The PDK used here is ASAP7 with modified .lib files: the timing, capacitance and power values were changed, while the .lef, .gds and wire RC files are unchanged. All results below are for the modified .lib, and differ from what the original PDK gives.

<file path="src/rtl/mem_arbiter.sv">
// Single-port data-RAM sequencer: arbitrates fetch vs LDR/STR, issues one access
// at a time, returns data/acks with fixed latency and bounds fetch starvation.
module mem_arbiter #(
  parameter int STARVE_LIMIT = 3,
  parameter int ADDR_BITS    = 4
) (
  input  logic        clk,
  input  logic        rst,
  input  logic        if_req,
  input  logic [15:0] if_addr,
  output logic        if_gnt,
  output logic        if_valid,
  output logic [31:0] if_rdata,
  output logic        if_err,
  input  logic        dm_req,
  input  logic        dm_rw,
  input  logic [15:0] dm_addr,
  input  logic [31:0] dm_wdata,
  output logic        dm_gnt,
  output logic        dm_valid,
  output logic [31:0] dm_rdata,
  output logic        dm_err,
  output logic        ram_en,
  output logic        ram_rw,
  output logic [15:0] ram_addr,
  output logic [31:0] ram_wdata,
  input  logic [31:0] ram_rdata,
  output logic        busy
);

  typedef enum logic [2:0] {
    S_IDLE, S_RD_ISSUE, S_RD_WAIT, S_WR_ISSUE, S_ERR
  } state_t;

  localparam logic [3:0]  LIMIT   = 4'(STARVE_LIMIT);
  localparam logic [15:0] HI_MASK = ~((16'd1 << ADDR_BITS) - 16'd1);

  state_t      state_q, state_d;
  logic [3:0]  streak_q, streak_d;
  logic        port_dm_q, port_dm_d;
  logic        if_gnt_q, if_gnt_d, if_valid_q, if_valid_d, if_err_q, if_err_d;
  logic        dm_gnt_q, dm_gnt_d, dm_valid_q, dm_valid_d, dm_err_q, dm_err_d;
  logic [31:0] if_rdata_q, if_rdata_d, dm_rdata_q, dm_rdata_d;
  logic        ram_en_q, ram_en_d, ram_rw_q, ram_rw_d;
  logic [15:0] ram_addr_q, ram_addr_d;
  logic [31:0] ram_wdata_q, ram_wdata_d;
  logic        busy_q, busy_d;

  logic        pick_dm;
  logic [15:0] acc_addr;
  logic        acc_wr;
  logic        acc_oor;

  always_comb begin
    state_d     = state_q;
    streak_d    = streak_q;
    port_dm_d   = port_dm_q;
    if_gnt_d    = 1'b0;
    if_valid_d  = 1'b0;
    if_err_d    = 1'b0;
    if_rdata_d  = if_rdata_q;
    dm_gnt_d    = 1'b0;
    dm_valid_d  = 1'b0;
    dm_err_d    = 1'b0;
    dm_rdata_d  = dm_rdata_q;
    ram_en_d    = 1'b0;
    ram_rw_d    = 1'b0;
    ram_addr_d  = ram_addr_q;
    ram_wdata_d = ram_wdata_q;
    // Data port wins contention until fetch has been passed over LIMIT times.
    pick_dm  = dm_req && !(if_req && streak_q == LIMIT);
    acc_addr = pick_dm ? dm_addr : if_addr;
    acc_wr   = pick_dm && dm_rw;
    acc_oor  = |(acc_addr & HI_MASK);

    unique case (state_q)
      S_IDLE: begin
        if (if_req || dm_req) begin
          port_dm_d = pick_dm;
          if_gnt_d  = !pick_dm;
          dm_gnt_d  = pick_dm;
          if (pick_dm && if_req)
            streak_d = (streak_q >= LIMIT) ? LIMIT : streak_q + 4'd1;
          else
            streak_d = 4'd0;
          if (acc_oor) begin
            state_d = S_ERR;
          end else if (acc_wr) begin
            state_d     = S_WR_ISSUE;
            ram_en_d    = 1'b1;
            ram_rw_d    = 1'b1;
            ram_addr_d  = acc_addr;
            ram_wdata_d = dm_wdata;
          end else begin
            state_d    = S_RD_ISSUE;
            ram_en_d   = 1'b1;
            ram_addr_d = acc_addr;
          end
        end
      end
      S_RD_ISSUE: state_d = S_RD_WAIT;
      S_RD_WAIT: begin
        state_d = S_IDLE;
        if (port_dm_q) begin
          dm_valid_d = 1'b1;
          dm_rdata_d = ram_rdata;
        end else begin
          if_valid_d = 1'b1;
          if_rdata_d = ram_rdata;
        end
      end
      S_WR_ISSUE: begin
        state_d    = S_IDLE;
        dm_valid_d = 1'b1;
      end
      S_ERR: begin
        state_d = S_IDLE;
        if (port_dm_q) begin
          dm_valid_d = 1'b1;
          dm_err_d   = 1'b1;
          dm_rdata_d = 32'd0;
        end else begin
          if_valid_d = 1'b1;
          if_err_d   = 1'b1;
          if_rdata_d = 32'd0;
        end
      end
      default: state_d = S_IDLE;
    endcase

    busy_d = (state_d != S_IDLE);
  end

  always_ff @(posedge clk) begin
    if (rst) begin
      state_q     <= S_IDLE;
      streak_q    <= 4'd0;
      port_dm_q   <= 1'b0;
      if_gnt_q    <= 1'b0;
      if_valid_q  <= 1'b0;
      if_err_q    <= 1'b0;
      if_rdata_q  <= 32'd0;
      dm_gnt_q    <= 1'b0;
      dm_valid_q  <= 1'b0;
      dm_err_q    <= 1'b0;
      dm_rdata_q  <= 32'd0;
      ram_en_q    <= 1'b0;
      ram_rw_q    <= 1'b0;
      ram_addr_q  <= 16'd0;
      ram_wdata_q <= 32'd0;
      busy_q      <= 1'b0;
    end else begin
      state_q     <= state_d;
      streak_q    <= streak_d;
      port_dm_q   <= port_dm_d;
      if_gnt_q    <= if_gnt_d;
      if_valid_q  <= if_valid_d;
      if_err_q    <= if_err_d;
      if_rdata_q  <= if_rdata_d;
      dm_gnt_q    <= dm_gnt_d;
      dm_valid_q  <= dm_valid_d;
      dm_err_q    <= dm_err_d;
      dm_rdata_q  <= dm_rdata_d;
      ram_en_q    <= ram_en_d;
      ram_rw_q    <= ram_rw_d;
      ram_addr_q  <= ram_addr_d;
      ram_wdata_q <= ram_wdata_d;
      busy_q      <= busy_d;
    end
  end

  assign if_gnt    = if_gnt_q;
  assign if_valid  = if_valid_q;
  assign if_rdata  = if_rdata_q;
  assign if_err    = if_err_q;
  assign dm_gnt    = dm_gnt_q;
  assign dm_valid  = dm_valid_q;
  assign dm_rdata  = dm_rdata_q;
  assign dm_err    = dm_err_q;
  assign ram_en    = ram_en_q;
  assign ram_rw    = ram_rw_q;
  assign ram_addr  = ram_addr_q;
  assign ram_wdata = ram_wdata_q;
  assign busy      = busy_q;

endmodule

</file>
<file path="config.mk">
export PLATFORM = asap7
export DESIGN_NAME = mem_arbiter
export DESIGN_NICKNAME = d
export VERILOG_FILES = /design/src/rtl/mem_arbiter.sv
export SDC_FILE = /design/constraint.sdc
export NUM_CORES = 1
export LEC_CHECK = 0
export ABC_AREA = 1
export BUFFER_PORTS_ARGS = -buffer_cell BUFx2_ASAP7_75t_R
export CAP_MARGIN = 20
export CORE_UTILIZATION = 45
export CORNER = TC
export CTS_CLUSTER_SIZE = 8
export DETAILED_ROUTE_END_ITERATION = 8
export PLACE_DENSITY = 0.82
export REMOVE_ABC_BUFFERS = 1
export SETUP_SLACK_MARGIN = 30.0
export SYNTH_ARGS = -nofsm -noshare
export SYNTH_HDL_FRONTEND = slang
export SYNTH_SLANG_ARGS = --single-unit
export TC_NLDM_LIB_FILES = /design/modified/asap7sc7p5t_AO_RVT_TT_nldm_211120.lib /design/modified/asap7sc7p5t_INVBUF_RVT_TT_nldm_220122.lib /design/modified/asap7sc7p5t_OA_RVT_TT_nldm_211120.lib /design/modified/asap7sc7p5t_SIMPLE_RVT_TT_nldm_211120.lib /design/modified/asap7sc7p5t_SEQ_RVT_TT_nldm_220123.lib
</file>
<file path="constraint.sdc">
# times in ps, capacitances in fF
create_clock -name clk -period 495 [get_ports clk]
set_input_delay 49.5 -clock clk [delete_from_list [all_inputs] [get_ports clk]]
set_output_delay 49.5 -clock clk [all_outputs]
set_load 1 [all_outputs]
</file>
<file path="asap7_excerpts/config.mk">
# Excerpt of asap7/config.mk
# A value set with ?= is a default, which the design's own settings replace.
export DONT_USE_CELLS          = *x1p*_ASAP7* *xp*_ASAP7*
export DONT_USE_CELLS          += SDF* ICG*
export MIN_ROUTING_LAYER       ?= M2
export MIN_CLK_ROUTING_LAYER   ?= M4
export MAX_ROUTING_LAYER       ?= M7
</file>
<file path="asap7_excerpts/tech.lef">
# Excerpt of asap7/lef/asap7_tech_1x_201209.lef
LAYER M2
  TYPE ROUTING ;
  DIRECTION HORIZONTAL ;
  WIDTH 0.018 ;
  PITCH 0.045 0.036 ;
END M2
LAYER M3
  TYPE ROUTING ;
  DIRECTION VERTICAL ;
  PITCH 0.036 ;
  WIDTH 0.018 ;
END M3
LAYER M4
  TYPE ROUTING ;
  DIRECTION HORIZONTAL ;
  PITCH 0.048 ;
  WIDTH 0.024 ;
END M4
LAYER M5
  TYPE ROUTING ;
  DIRECTION VERTICAL ;
  PITCH 0.048 ;
  WIDTH 0.024 ;
END M5
LAYER M6
  TYPE ROUTING ;
  DIRECTION HORIZONTAL ;
  PITCH 0.064 ;
  WIDTH 0.032 ;
END M6
LAYER M7
  TYPE ROUTING ;
  DIRECTION VERTICAL ;
  PITCH 0.064 ;
  WIDTH 0.032 ;
  TYPE ROUTING ;
  DIRECTION VERTICAL ;
END M7
# Excerpt of asap7/lef/asap7sc7p5t_28_R_1x_220121a.lef
SITE asap7sc7p5t
  CLASS CORE ;
  SIZE 0.054 BY 0.270 ;
END asap7sc7p5t
</file>
<file path="asap7_excerpts/setRC.tcl">
# Excerpt of asap7/setRC.tcl
# Resistance in kohm and capacitance in fF, per um of wire. Final timing uses extracted values instead.
set_layer_rc -layer M2 -resistance 4.62311E-02 -capacitance 1.84542E-01
set_layer_rc -layer M3 -resistance 3.63251E-02 -capacitance 1.53955E-01
set_layer_rc -layer M4 -resistance 2.03083E-02 -capacitance 1.89434E-01
set_layer_rc -layer M5 -resistance 1.93005E-02 -capacitance 1.71593E-01
set_layer_rc -layer M6 -resistance 1.18619E-02 -capacitance 1.76146E-01
set_layer_rc -layer M7 -resistance 1.25311E-02 -capacitance 1.47030E-01
set_wire_rc -signal -resistance 3.23151E-02 -capacitance 1.73323E-01
set_wire_rc -clock -resistance 5.13971E-02 -capacitance 1.44549E-01
</file>
<file path="asap7_excerpts/modified/cells.lib">
/* modified .lib: these are not the original PDK's values */
/* An excerpt, not the whole library; the values are the modified ones that the flow read. Cells:
   for some kinds of gate, the type with the most total area after synthesis (run 1). Some cells of
   the worst setup path after layout (run 1) are included. Some of that path's arcs have their delay
   table, with only the index points near the path's slews and loads. Of an arc's conditions, only
   those that set its delay on the path are kept. The other tables are samples, cut to their first
   index points. All files have the units and conditions of the first. Other cells, attributes and
   tables are omitted. */
/* /design/modified/asap7sc7p5t_AO_RVT_TT_nldm_211120.lib (modified) */
library (asap7sc7p5t_AO_RVT_TT_nldm_211120) {
  delay_model : table_lookup;
  capacitive_load_unit (1,ff);
  leakage_power_unit : "1pW";
  time_unit : "1ps";
  voltage_unit : "1V";
  nom_voltage : 0.7;
  lu_table_template (delay_template_7x7_x1) {
    variable_1 : input_net_transition;
    variable_2 : total_output_net_capacitance;
  }
  cell (AO21x1_ASAP7_75t_R) {
    area : 0.08748;
    pin (Y) {
      direction : output;
      function : "(A1 * A2) + (B)";
      timing () {
        related_pin : "B";
        timing_sense : positive_unate;
        timing_type : combinational;
        when : "(!A1 * A2)";
        cell_fall (delay_template_7x7_x1) {
          index_1 ("20, 40, 80");
          index_2 ("0.72, 1.44, 2.88");
          values ( \
            "34.4644, 38.708, 46.0891", \
            "40.5184, 44.9051, 52.4062", \
            "49.2086, 53.7988, 61.5353" \
          );
        }
      }
    }
    pin (A1) {
      direction : input;
      capacitance : 0.517103;
    }
    pin (A2) {
      direction : input;
      capacitance : 0.530119;
    }
    pin (B) {
      direction : input;
      capacitance : 0.530785;
    }
  }
  cell (AOI21x1_ASAP7_75t_R) {
    area : 0.11664;
    leakage_power () {
      value : 132.037;
    }
    pin (Y) {
      direction : output;
      function : "(!A1 * !B) + (!A2 * !B)";
    }
    pin (A1) {
      direction : input;
      capacitance : 1.03464;
    }
    pin (A2) {
      direction : input;
      capacitance : 0.895859;
    }
    pin (B) {
      direction : input;
      capacitance : 1.05496;
    }
  }
}
/* /design/modified/asap7sc7p5t_INVBUF_RVT_TT_nldm_220122.lib (modified) */
library (asap7sc7p5t_INVBUF_RVT_TT_nldm_211120) {
  lu_table_template (delay_template_7x7_x1) {
    variable_1 : input_net_transition;
    variable_2 : total_output_net_capacitance;
  }
  power_lut_template (power_template_7x7_x1) {
    variable_1 : input_transition_time;
    variable_2 : total_output_net_capacitance;
  }
  cell (BUFx2_ASAP7_75t_R) {
    area : 0.0729;
    leakage_power () {
      value : 105.048;
    }
    pin (Y) {
      direction : output;
      function : "A";
    }
    pin (A) {
      direction : input;
      capacitance : 0.432766;
    }
  }
  cell (BUFx5_ASAP7_75t_R) {
    area : 0.11664;
    pin (Y) {
      direction : output;
      function : "A";
      timing () {
        related_pin : "A";
        timing_sense : positive_unate;
        timing_type : combinational;
        cell_rise (delay_template_7x7_x1) {
          index_1 ("20, 40, 80");
          index_2 ("11.52, 23.04, 46.08");
          values ( \
            "51.7651, 66.5597, 95.1723", \
            "61.5051, 76.1998, 104.741", \
            "75.537, 90.386, 118.909" \
          );
        }
      }
    }
    pin (A) {
      direction : input;
      capacitance : 0.510136;
    }
  }
  cell (INVx1_ASAP7_75t_R) {
    area : 0.04374;
    leakage_power () {
      value : 49.624;
    }
    pin (Y) {
      direction : output;
      function : "!A";
      timing () {
        related_pin : "A";
        timing_sense : negative_unate;
        timing_type : combinational;
        cell_fall (delay_template_7x7_x1) {
          index_1 ("40, 80");
          index_2 ("0.72, 1.44, 2.88");
          values ( \
            "25.4765, 34.2194, 47.1997", \
            "33.3264, 45.5384, 63.7375" \
          );
        }
      }
      internal_power () {
        related_pin : "A";
        rise_power (power_template_7x7_x1) {
          index_1 ("5, 10, 20");
          index_2 ("0.72, 1.44, 2.88");
          values ( \
            "0.139812, 0.143471, 0.145942", \
            "0.133673, 0.137124, 0.138181", \
            "0.13152, 0.133701, 0.138038" \
          );
        }
      }
    }
    pin (A) {
      direction : input;
      capacitance : 0.632327;
    }
  }
}
/* /design/modified/asap7sc7p5t_OA_RVT_TT_nldm_211120.lib (modified) */
library (asap7sc7p5t_OA_RVT_TT_nldm_211120) {
  lu_table_template (delay_template_7x7_x1) {
    variable_1 : input_net_transition;
    variable_2 : total_output_net_capacitance;
  }
  power_lut_template (power_template_7x7_x1) {
    variable_1 : input_transition_time;
    variable_2 : total_output_net_capacitance;
  }
  cell (OA21x2_ASAP7_75t_R) {
    area : 0.10206;
    leakage_power () {
      value : 172.487;
    }
    pin (Y) {
      direction : output;
      function : "(A1 * B) + (A2 * B)";
      timing () {
        related_pin : "A1";
        timing_sense : positive_unate;
        timing_type : combinational;
        cell_rise (delay_template_7x7_x1) {
          index_1 ("80, 160");
          index_2 ("1.44, 2.88");
          values ( \
            "70.3652, 77.2002", \
            "89.1227, 96.311" \
          );
        }
      }
      internal_power () {
        related_pin : "B";
        when : "(!A1 * A2)";
        rise_power (power_template_7x7_x1) {
          index_1 ("5, 10, 20");
          index_2 ("1.44, 2.88");
          values ( \
            "0.248866, 0.260893", \
            "0.243561, 0.255225", \
            "0.237565, 0.242965" \
          );
        }
      }
    }
    pin (A1) {
      direction : input;
      capacitance : 0.599059;
    }
    pin (A2) {
      direction : input;
      capacitance : 0.631682;
    }
    pin (B) {
      direction : input;
      capacitance : 0.618466;
    }
  }
}
/* /design/modified/asap7sc7p5t_SIMPLE_RVT_TT_nldm_211120.lib (modified) */
library (asap7sc7p5t_SIMPLE_RVT_TT_nldm_211120) {
  lu_table_template (delay_template_7x7_x1) {
    variable_1 : input_net_transition;
    variable_2 : total_output_net_capacitance;
  }
  cell (AND2x2_ASAP7_75t_R) {
    area : 0.08748;
    leakage_power () {
      value : 82.3823;
    }
    pin (Y) {
      direction : output;
      function : "(A * B)";
    }
    pin (A) {
      direction : input;
      capacitance : 0.555825;
    }
    pin (B) {
      direction : input;
      capacitance : 0.60527;
    }
  }
  cell (AND3x1_ASAP7_75t_R) {
    area : 0.08748;
    pin (Y) {
      direction : output;
      function : "(A * B * C)";
      timing () {
        related_pin : "A";
        timing_sense : positive_unate;
        timing_type : combinational;
        cell_fall (delay_template_7x7_x1) {
          index_1 ("20, 40");
          index_2 ("1.44, 2.88, 5.76");
          values ( \
            "34.1708, 41.9014, 56.7722", \
            "41.609, 49.5385, 64.5316" \
          );
        }
      }
    }
    pin (A) {
      direction : input;
      capacitance : 0.678218;
    }
    pin (B) {
      direction : input;
      capacitance : 0.635967;
    }
    pin (C) {
      direction : input;
      capacitance : 0.635133;
    }
  }
  cell (NAND2x1_ASAP7_75t_R) {
    area : 0.08748;
    leakage_power () {
      value : 74.8131;
    }
    pin (Y) {
      direction : output;
      function : "(!A) + (!B)";
      timing () {
        related_pin : "B";
        timing_sense : negative_unate;
        timing_type : combinational;
        cell_rise (delay_template_7x7_x1) {
          index_1 ("20, 40");
          index_2 ("0.72, 1.44, 2.88");
          values ( \
            "14.5062, 18.2901, 24.6901", \
            "19.3757, 24.5384, 32.576" \
          );
        }
      }
    }
    pin (A) {
      direction : input;
      capacitance : 1.01989;
    }
    pin (B) {
      direction : input;
      capacitance : 1.02004;
    }
  }
  cell (NOR2x1_ASAP7_75t_R) {
    area : 0.08748;
    leakage_power () {
      value : 73.0359;
    }
    pin (Y) {
      direction : output;
      function : "(!A * !B)";
      timing () {
        related_pin : "A";
        timing_sense : negative_unate;
        timing_type : combinational;
        cell_rise (delay_template_7x7_x1) {
          index_1 ("5, 10");
          index_2 ("0.72, 1.44");
          values ( \
            "15.6685, 20.4051", \
            "18.2069, 22.9809" \
          );
        }
      }
    }
    pin (A) {
      direction : input;
      capacitance : 0.801088;
    }
    pin (B) {
      direction : input;
      capacitance : 0.813744;
    }
  }
  cell (OR4x1_ASAP7_75t_R) {
    area : 0.10206;
    leakage_power () {
      value : 42.6369;
    }
    pin (Y) {
      direction : output;
      function : "(A) + (B) + (C) + (D)";
      timing () {
        related_pin : "A";
        timing_sense : positive_unate;
        timing_type : combinational;
        cell_rise (delay_template_7x7_x1) {
          index_1 ("5, 10");
          index_2 ("0.72, 1.44, 2.88");
          values ( \
            "14.0364, 17.2247, 23.2806", \
            "15.7991, 18.9723, 25.0338" \
          );
        }
      }
    }
    pin (A) {
      direction : input;
      capacitance : 0.643869;
    }
    pin (B) {
      direction : input;
      capacitance : 0.596003;
    }
    pin (C) {
      direction : input;
      capacitance : 0.591599;
    }
    pin (D) {
      direction : input;
      capacitance : 0.612611;
    }
  }
}
/* /design/modified/asap7sc7p5t_SEQ_RVT_TT_nldm_220123.lib (modified) */
library (asap7sc7p5t_SEQ_RVT_TT_nldm_220123) {
  lu_table_template (delay_template_7x7) {
    variable_1 : input_net_transition;
    variable_2 : total_output_net_capacitance;
  }
  power_lut_template (passive_power_template_7x1) {
    variable_1 : input_transition_time;
  }
  cell (DFFHQNx1_ASAP7_75t_R) {
    area : 0.2916;
    leakage_power () {
      value : 112.571;
    }
    pin (QN) {
      direction : output;
      function : "IQN";
      timing () {
        related_pin : "CLK";
        timing_sense : non_unate;
        timing_type : rising_edge;
        cell_rise (delay_template_7x7) {
          index_1 ("10, 20, 40");
          index_2 ("1.44, 2.88, 5.76");
          values ( \
            "69.0017, 79.2419, 96.4063", \
            "73.2067, 83.4457, 100.612", \
            "80.1766, 90.4229, 107.583" \
          );
        }
      }
    }
    pin (CLK) {
      direction : input;
      capacitance : 0.441504;
      internal_power () {
        when : "(!D * !QN)";
        fall_power (passive_power_template_7x1) {
          index_1 ("5, 10, 20");
          values ( \
            "0.832064, 0.827087, 0.818534" \
          );
        }
      }
    }
    pin (D) {
      direction : input;
      capacitance : 0.519704;
    }
    ff (IQN,IQNN) {
      clocked_on : "CLK";
      next_state : "!D";
    }
  }
}
</file>
# results with the modified .lib
Cells and area after synthesis (run 1), for the excerpt's cell types
- instances and area (cell ; number ; area (µm²)):
    DFFHQNx1 ; 127 ; 37.033
    OA21x2 ; 132 ; 13.472
    INVx1 ; 190 ; 8.311
    NAND2x1 ; 73 ; 6.386
    AOI21x1 ; 37 ; 4.316
    OR4x1 ; 32 ; 3.266
    AND2x2 ; 37 ; 3.237
    BUFx2 ; 38 ; 2.770
    AND3x1 ; 16 ; 1.400
    NOR2x1 ; 9 ; 0.787
    AO21x1 ; 7 ; 0.612
    types not in the excerpt (13) ; 41 ; 6.896
    total ; 739 ; 88.486

Slew, load and delay along the final worst setup path (run 1)
Extracted parasitics: loads include the wires, and delays are computed at the effective capacitance, not at the whole load.
- path type: register to register
- launch clock arrival: 125.2 ps
- arcs (cell ; timing arc ; edges ; wire delay to the input (ps) ; input transition (ps) ; fanout ; load capacitance (fF) ; arc delay (ps) ; arrival at the output (ps)):
    DFFHQNx1 ; CLK -> QN ; rise -> rise ; 0.0 ; 22.0 ; 4 ; 3.15 ; 85.7 ; 210.9
    INVx1 ; A -> Y ; rise -> fall ; 0.1 ; 51.4 ; 1 ; 0.71 ; 27.5 ; 238.6
    AND3x1 ; A -> Y ; fall -> fall ; 0.0 ; 30.2 ; 4 ; 3.94 ; 51.1 ; 289.7
    AO21x1 ; B -> Y ; fall -> fall ; 0.3 ; 49.4 ; 2 ; 2.23 ; 51.0 ; 341.0
    NAND2x1 ; B -> Y ; fall -> rise ; 0.2 ; 29.2 ; 2 ; 1.87 ; 23.3 ; 364.4
    BUFx5 ; A -> Y ; rise -> rise ; 0.1 ; 35.2 ; 32 ; 25.05 ; 70.6 ; 435.2
    OA21x2 ; A1 -> Y ; rise -> rise ; 15.0 ; 94.6 ; 1 ; 0.68 ; 70.1 ; 520.3
    OA21x2 ; B -> Y ; rise -> rise ; 0.1 ; 21.0 ; 1 ; 0.63 ; 42.1 ; 562.4
- arrival: 562.5 ps
- required time: 599.9 ps
- slack: 37.5 ps

# results with the modified .lib
==> key figures, run 1 <==
Die
  • DIE HEIGHT: 16.02 um
  • Die area: 256.7 um2
  • FP Rows: 51
  • Total core area: 192.6 um2
  • Initial Util: a little under half
  • Ports: 222
  • Die width: roughly 16 um

Clocking
  • TritonCTS Sinks: approximately 130
  • CTS tree: done
  • Worst skew pair latency: 126 ps
  • Clock Path Buffers: 2
  • Inserted Clock Buffers: 17
  • CTS clk-pin slew, worst paths: about 25 ps
  • Root Buffer: BUFx4
  • H-Tree Depth: 4

Yosys
  • Yosys cell types: 24
  • Mapped Cells: around 740
  • Largest cells by area after synthesis: DFFHQNx1, OA21x2, INVx1, NAND2x1, AOI21x1
  • Synth warnings: 1
  • Seq cells post-synth: around 130
  • Mapped cell area: around 88 um2
  • Synth top cells by count: INVx1, OA21x2, DFFHQNx1
  • Area leader, netlist: DFFHQNx1
  • Share of synthesized registers carrying an async set or reset: 0%
  • Top-area cell type share of the netlist area: between 40% and 50%
  • Sequential-to-total area share from yosys stat: 41.85%
  • Most common cell in the synthesized netlist: INVx1
  • Main synth FF type: DFFHQNx1
  • Post-Syn Area per Cell: between 0.1 and 0.15 um2

Power and ir drop
  • Pleak: ~0.086 uW
  • VDD IR max: around 3200 uV
  • Pwr dens: between 9000 and 10000 nW/um2
  • Tot Pwr: ~1100 uW

Detailed routing
  • ANT nets after route: 0
  • Via-to-Cell Ratio: ~6.2
  • DRC: 0
  • Post-DR wirelength/cell: between 1.5 and 2 um
  • Vias post-DR: approximately 7100
  • Starting DRT DRC Count: around 140
  • Drt total wl: between 2000 and 2500 um
  • Drt pass-1 iters: 4

Placement
  • Port Buffers: approximately 220
  • Placed cell areas: 105.5 um2
  • DP HPWL: approximately 1500 um
  • GPL Wtd Cong: about 0.56

STA
  • Final max-slew violation count: 0
  • Crit share post-route: between 90 and 100%
  • Final Hold Viols: 0
  • Worst hold margin: approximately 1.3 ps
  • Minimum clock period: between 400 and 500 ps
  • Max-slew headroom: 57.64%
  • Setup TNS: 0 ps
  • Final setup fails: 0
  • RSZ-0062 raised after global routing: true
  • FMAX: 2186 MHz
  • Layout Skew: approximately 8.4 ps
  • Slew @ Worst Pin: approximately 140 ps

Global route
  • Vias in the first global route: approximately 6700
  • Largest net degree at the start of global routing: between 40 and 50
  • GR Util All Layers: 9.919%
  • Overflow after GRT: 0
  • Global-route wire length before repair: approximately 3300 um

Layout
  • Layout area overhead: 31.95%
  • Number of diodes: 0
  • Final Net Count: approximately 1100
  • Core Util, Final: between 60 and 70%
  • Share of layout cells above drive strength 1: 52.16%
  • Design Area, Final: 116.8 um2

Critical path
  • CP max-delay cell: DFFHQNx1
  • Most common cell on crit path: OA21x2
  • Crit path kind: register to register
  • Worst-path fanout max: 32
  • Setup crit start: state_q[2]
  • R2r startpoint: state_q[2]
  • Startpoint types: register
  • Flop-to-flop setup slack: between 30 and 40 ps
  • Req. time, crit path: 600 ps
  • Largest stage delay, worst path: approximately 86 ps
  • Worst R2R Path Depth: 7
  • Worst path arrival time: 562 ps
  • RR Endpoint: dm_rdata[8]
  • CP Capture Type: register
  • Critical path cell sequence: INVx1 > AND3x1 > AO21x1 > NAND2x1 > BUFx5 > OA21x2 > OA21x2

Hold path
  • WHS Path Cells: 5
  • Min-delay worst type: input pin to register
  • Hold path endpoint: ram_wdata[11]
  • Hold Crit Start: dm_wdata[11]

Run
  • Max cap viols: 0

Run status
  • Outcome: finished, final reports clean
cell usage in the layout (no fill, tap or decap), drive strengths merged:
cell type  synthesis  layout
OA21             132     132
AO21               7       7
OR3                2       2
NAND2             78      79
NAND3             13      13
INV              191     203
DFFHQN           127     127
AOI21             37      37
BUF               49     340
OAI21              1       1
NOR2              12      12
AND2              37      37
AND3              20      20
OR4               33      33
how the worst max path moves through the flow:
stage	end	cells after the start
after floorplan	dm_rdata[17]	7
after global placement	ram_addr[3]	12
after detailed placement	ram_addr[3]	12
after CTS	ram_addr[11]	11
after global routing	ram_wdata[18]	12
final	dm_rdata[8]	7
layer usage:
layer	track usage (%)	part of all wire, %	wire, um
M2	22.32	38	800
M3	17.62	44	938
M4	6.215	15	314
M5	2.794	3.7	78
M6	0	0	0
M7	0	0	0
critical path, delay by kind of cell (launching register included):
family / cells / cell delay, ps
AO/OA/AOI/OAI: 3 / 163
buffers and inverters: 2 / 98
flip-flops: 1 / 86
AND/OR/NAND/NOR: 2 / 74
final cells by class:
cell class,instances,area (um2)
inverter,191,8.515
fill,926,75.83
timing repair buffer,320,25.31
multi-input combinational,373,38.23
clock buffer,20,3.703
clock inverter,12,0.9914
tap,102,2.974
sequential,127,37.03
report_power, final:
part / switching (uW) / internal [uW]
Combinational: 56.0 / 106
Clock: 124 / 319
Sequential: 3.45 / 461
Total: 184 / 885
stage by stage:
stage                     setup slack (ps)  std cells
after CTS                            31.23       1134
after detailed placement             14.12       1039
after floorplan                     -240.7        690
after global placement               26.72       1039
final                                37.48       1145
after global routing                 28.10       1145
flip-flops by register name, indices dropped and copies added (netlist names):
register	flops
dm_rdata	32
if_valid	1
if_rdata	32
dm_valid	1
ram_rw	1
if_gnt	1
state_q	3
port_dm_q	1
ram_en	1
ram_wdata	32
busy	1
dm_err	1
ram_addr	16
dm_gnt	1
streak_q	2
if_err	1
timing repair:
| action | CTS | global route |
|---|---|---|
| resized for setup | 6 | 20 |
| gates cloned | 2 | 2 |
| pin swaps | 1 | 3 |
| setup buffers | 3 | 1 |
| hold buffers | 58 | 8 |
| hold endpoints to repair | 38 | 9 |
| setup endpoints to repair | 46 | 89 |
logic make-up (layout without fill, tap and decap cells):
logic type | Yosys count | in the layout | synth area share, %
and+or+nand+nor | 195 | 196 | 21.96
DFF | 127 | 127 | 41.85
AOI/OAI and AO/OA | 177 | 177 | 20.93
buffers and inverters | 240 | 543 | 15.26
No activity file was read; power rests on OpenSTA's default activity.
==> run 2, diff against run 1 <==
--- a/config.mk
+++ b/config.mk
@@ -19,3 +19,4 @@
 export SYNTH_HDL_FRONTEND = slang
 export SYNTH_SLANG_ARGS = --single-unit
 export TC_NLDM_LIB_FILES = /design/modified/asap7sc7p5t_AO_RVT_TT_nldm_211120.lib /design/modified/asap7sc7p5t_INVBUF_RVT_TT_nldm_220122.lib /design/modified/asap7sc7p5t_OA_RVT_TT_nldm_211120.lib /design/modified/asap7sc7p5t_SIMPLE_RVT_TT_nldm_211120.lib /design/modified/asap7sc7p5t_SEQ_RVT_TT_nldm_220123.lib
+export TNS_END_PERCENT = 100
==> constraint.sdc (replaced) <==
# times in ps, capacitances in fF
create_clock -name clk -period 495 [get_ports clk]
set_input_delay 74.25 -clock clk [delete_from_list [all_inputs] [get_ports clk]]
set_output_delay 74.25 -clock clk [all_outputs]
set_load 1 [all_outputs]
# results with the modified .lib
==> run 2 against run 1 <==
Compared with the run above: fmax up 0.11%; first-iteration DRC count fell by 16%; global-route usage down 0.48 points; flip-flop and latch count is the same; highest routed layer unchanged.
==> key figures, run 2 (synthesis gave the netlist of run 1 again) <==
Run status
  • Outcome: finished, final reports clean

Die
  • Ports: 222 (unchanged)
  • Die width: 16.02 um (unchanged)
  • Total core area: 192.6 um2 (unchanged)
  • Initial Util: 45.95% (unchanged)
  • Die area: 256.7 um2 (unchanged)
  • DIE HEIGHT: 16.02 um (unchanged)
  • FP Rows: 51 (unchanged)

Critical path
  • Req. time, crit path: 607 ps (+7 ps)
  • Startpoint types: register
  • RR Endpoint: ram_wdata[20]
  • Flop-to-flop setup slack: 38 ps (about the same)
  • CP Capture Type: register
  • CP max-delay cell: DFFHQNx1
  • Largest stage delay, worst path: 79 ps (-7 ps)
  • Bufs and invs on worst path: 3 (+1)
  • Worst path arrival time: 569 ps (+6 ps)
  • Critical path cell sequence: NOR2x2 > NAND2x2 > BUFx12f > NAND3x1 > NAND2x1 > NAND2x1 > NOR2x1 > INVx2 > OR4x2 > BUFx12f > NAND2x1 > AOI21x1
  • Worst R2R Path Depth: 12 (+5)
  • Crit path kind: register to register
  • Worst-path fanout max: 18 (-44%)
  • R2r startpoint: streak_q[0]
  • Most common cell on crit path: NAND2x1
  • CP delay by family, top: simple AND/OR/NAND/NOR gates

Detailed routing
  • ANT nets after route: 0 (unchanged)
  • Vias post-DR: 6915 (-2.9%)
  • Via-to-Cell Ratio: 6.264 (+0.69%)
  • Post-DR wirelength/cell: 1.811 um (-2.7%)
  • DRC: 0 (unchanged)
  • Drt total wl: 1999 um (-6.2%)
  • Starting DRT DRC Count: 115 (-16%)
  • Drt pass-1 iters: 4 (unchanged)

Clocking
  • Clock Path Buffers: 2 (unchanged)
  • CTS tree: done
  • Inserted Clock Buffers: 17 (unchanged)
  • H-Tree Depth: 4 (unchanged)
  • Root Buffer: BUFx4
  • TritonCTS Sinks: 127 (unchanged)
  • Worst skew pair latency: 124 ps (-3 ps)
  • CTS clk-pin slew, worst paths: 22 ps (-2 ps)

Layout
  • Number of diodes: 0 (unchanged)
  • Layout area overhead: 28.01%
  • Share of layout cells above drive strength 1: 50.00% (-2.2 points)
  • Commonest non-fill, non-tap cell in the layout: BUFx2
  • Final Net Count: 1091 (-3.5%)
  • Most frequent cells in the layout: BUFx2, INVx1, OA21x2
  • Filler cell count: 959 (+3.6%)

STA
  • Final setup fails: 0 (unchanged)
  • Final Hold Viols: 0 (unchanged)
  • Final worst setup slack: 37.98 ps (+0.4945 ps)
  • Crit share post-route: 92.33% (-0.10 points)
  • Max-slew headroom: 55.44% (-2.2 points)
  • Minimum clock period: 457.0 ps (-0.4945 ps)
  • RSZ-0062 raised after global routing: true
  • Layout Skew: 7.047 ps (-1.320 ps)
  • Setup TNS: 0 ps (unchanged)
  • Final max-slew violation count: 0 (unchanged)
  • FMAX: 2188 MHz (+0.11%)
  • Slew @ Worst Pin: 142.6 ps (+7.044 ps)

Global route
  • Global-route wire length before repair: 3164 um (-4.3%)
  • GR Layer Usage M3: 16.76% (-0.86 points)
  • M4 Usage GRT: 5.293% (-0.92 points)
  • Largest net degree at the start of global routing: 42 (unchanged)
  • GR Util All Layers: 9.440% (-0.48 points)
  • Gr busiest metal: M2
  • Overflow after GRT: 0 (unchanged)
  • Vias in the first global route: 6384 (-5.1%)
  • M2 GRT Util: 21.96% (-0.36 points)

Power and ir drop
  • VDD IR max: 3453 uV (+8.8%)
  • Pwr dens: 9276 nW/um2 (+1.3%)
  • Pleak: 0.08222 uW (-4.0%)

Hold path
  • WHS Path Cells: 4 (-1)
  • Hold path endpoint: ram_wdata[20]
  • Min-delay worst type: input pin to register
  • Hold Crit Start: dm_wdata[20]

Run
  • Max cap viols: 0 (unchanged)

Placement
  • GPL Wtd Cong: 0.5569 (-0.89%)
  • Dpl ws: 12.59 ps (-1.532 ps)
  • Port Buffers: 221 (unchanged)
  • DP HPWL: 1430 um (-3.6%)
## run 2: cell types whose count changed in the layout (fill, tap and decap cells not counted), sizes merged
| cell | previous run | this run |
|---|---|---|
| BUF | 340 | 300 |
| INV | 203 | 202 |
## run 2: worst max path at each step
stage	cells after the start	endpoint	start	slack (ps)
after floorplan	3	streak_q[0]	rst	-250
after global placement	11	ram_addr[3]	dm_req	21
after detailed placement	12	ram_addr[0]	streak_q[1]	13
after CTS	12	ram_wdata[20]	streak_q[1]	30
after global routing	12	ram_wdata[20]	streak_q[0]	23
final	12	ram_wdata[20]	streak_q[0]	38
## run 2: area by class of cell
cell class / count / area [um2] / share of cell area [%]
clock buffer: 20 / 3.703 / 3.269
tap: 102 / 2.974 / 2.626
multi-input combinational: 373 / 38.16 / 33.69
sequential: 127 / 37.03 / 32.69
inverter: 191 / 8.486 / 7.491
clock inverter: 11 / 0.8019 / 0.7079
timing repair buffer: 280 / 22.12 / 19.53
## run 2: repair_timing
action,4_1_cts,5_1_grt
setup buffers,2,1
setup endpoints to repair,35,71
hold buffers,28,2
pin swaps,1,0
gates cloned,1,1
endpoints found under the hold margin,28,2
gates resized for setup,3,14
## run 2: worst min-delay path, stage by stage
cell and delay, ps:
BUFx2 24, INVx1 15, OR4x1 19, AOI21x1 13
## run 2: layer usage
layer	up-vias	wire, um
M1	2768	-
M2	3583	788
M3	480	855
M4	84	293
M5	0	61
M6	0	0
M7	-	0
## run 2: per-stage QoR
step	util, %	hold slack, ps	cell area, um2	total power [uW]	std cells
detailed placement	54.74	94.26	105.4	626.3	1038
CTS	58.40	0.4256	112.5	1052	1100
floorplan	-	68.23	83.35	573.8	690
finish	58.82	4.064	113.3	1051	1104
global route	58.82	1.353	113.3	1070	1104
global placement	54.74	92.32	105.4	625.6	1038
## run 2: report_power, final
group / leakage (uW) / total [uW] / internal (uW) / switching, uW
clock network: 0.00499 / 435 / 315 / 119
logic: 0.0635 / 152 / 97.5 / 54.3
registers: 0.0138 / 464 / 461 / 3.43
total: 0.0822 / 1050 / 874 / 177
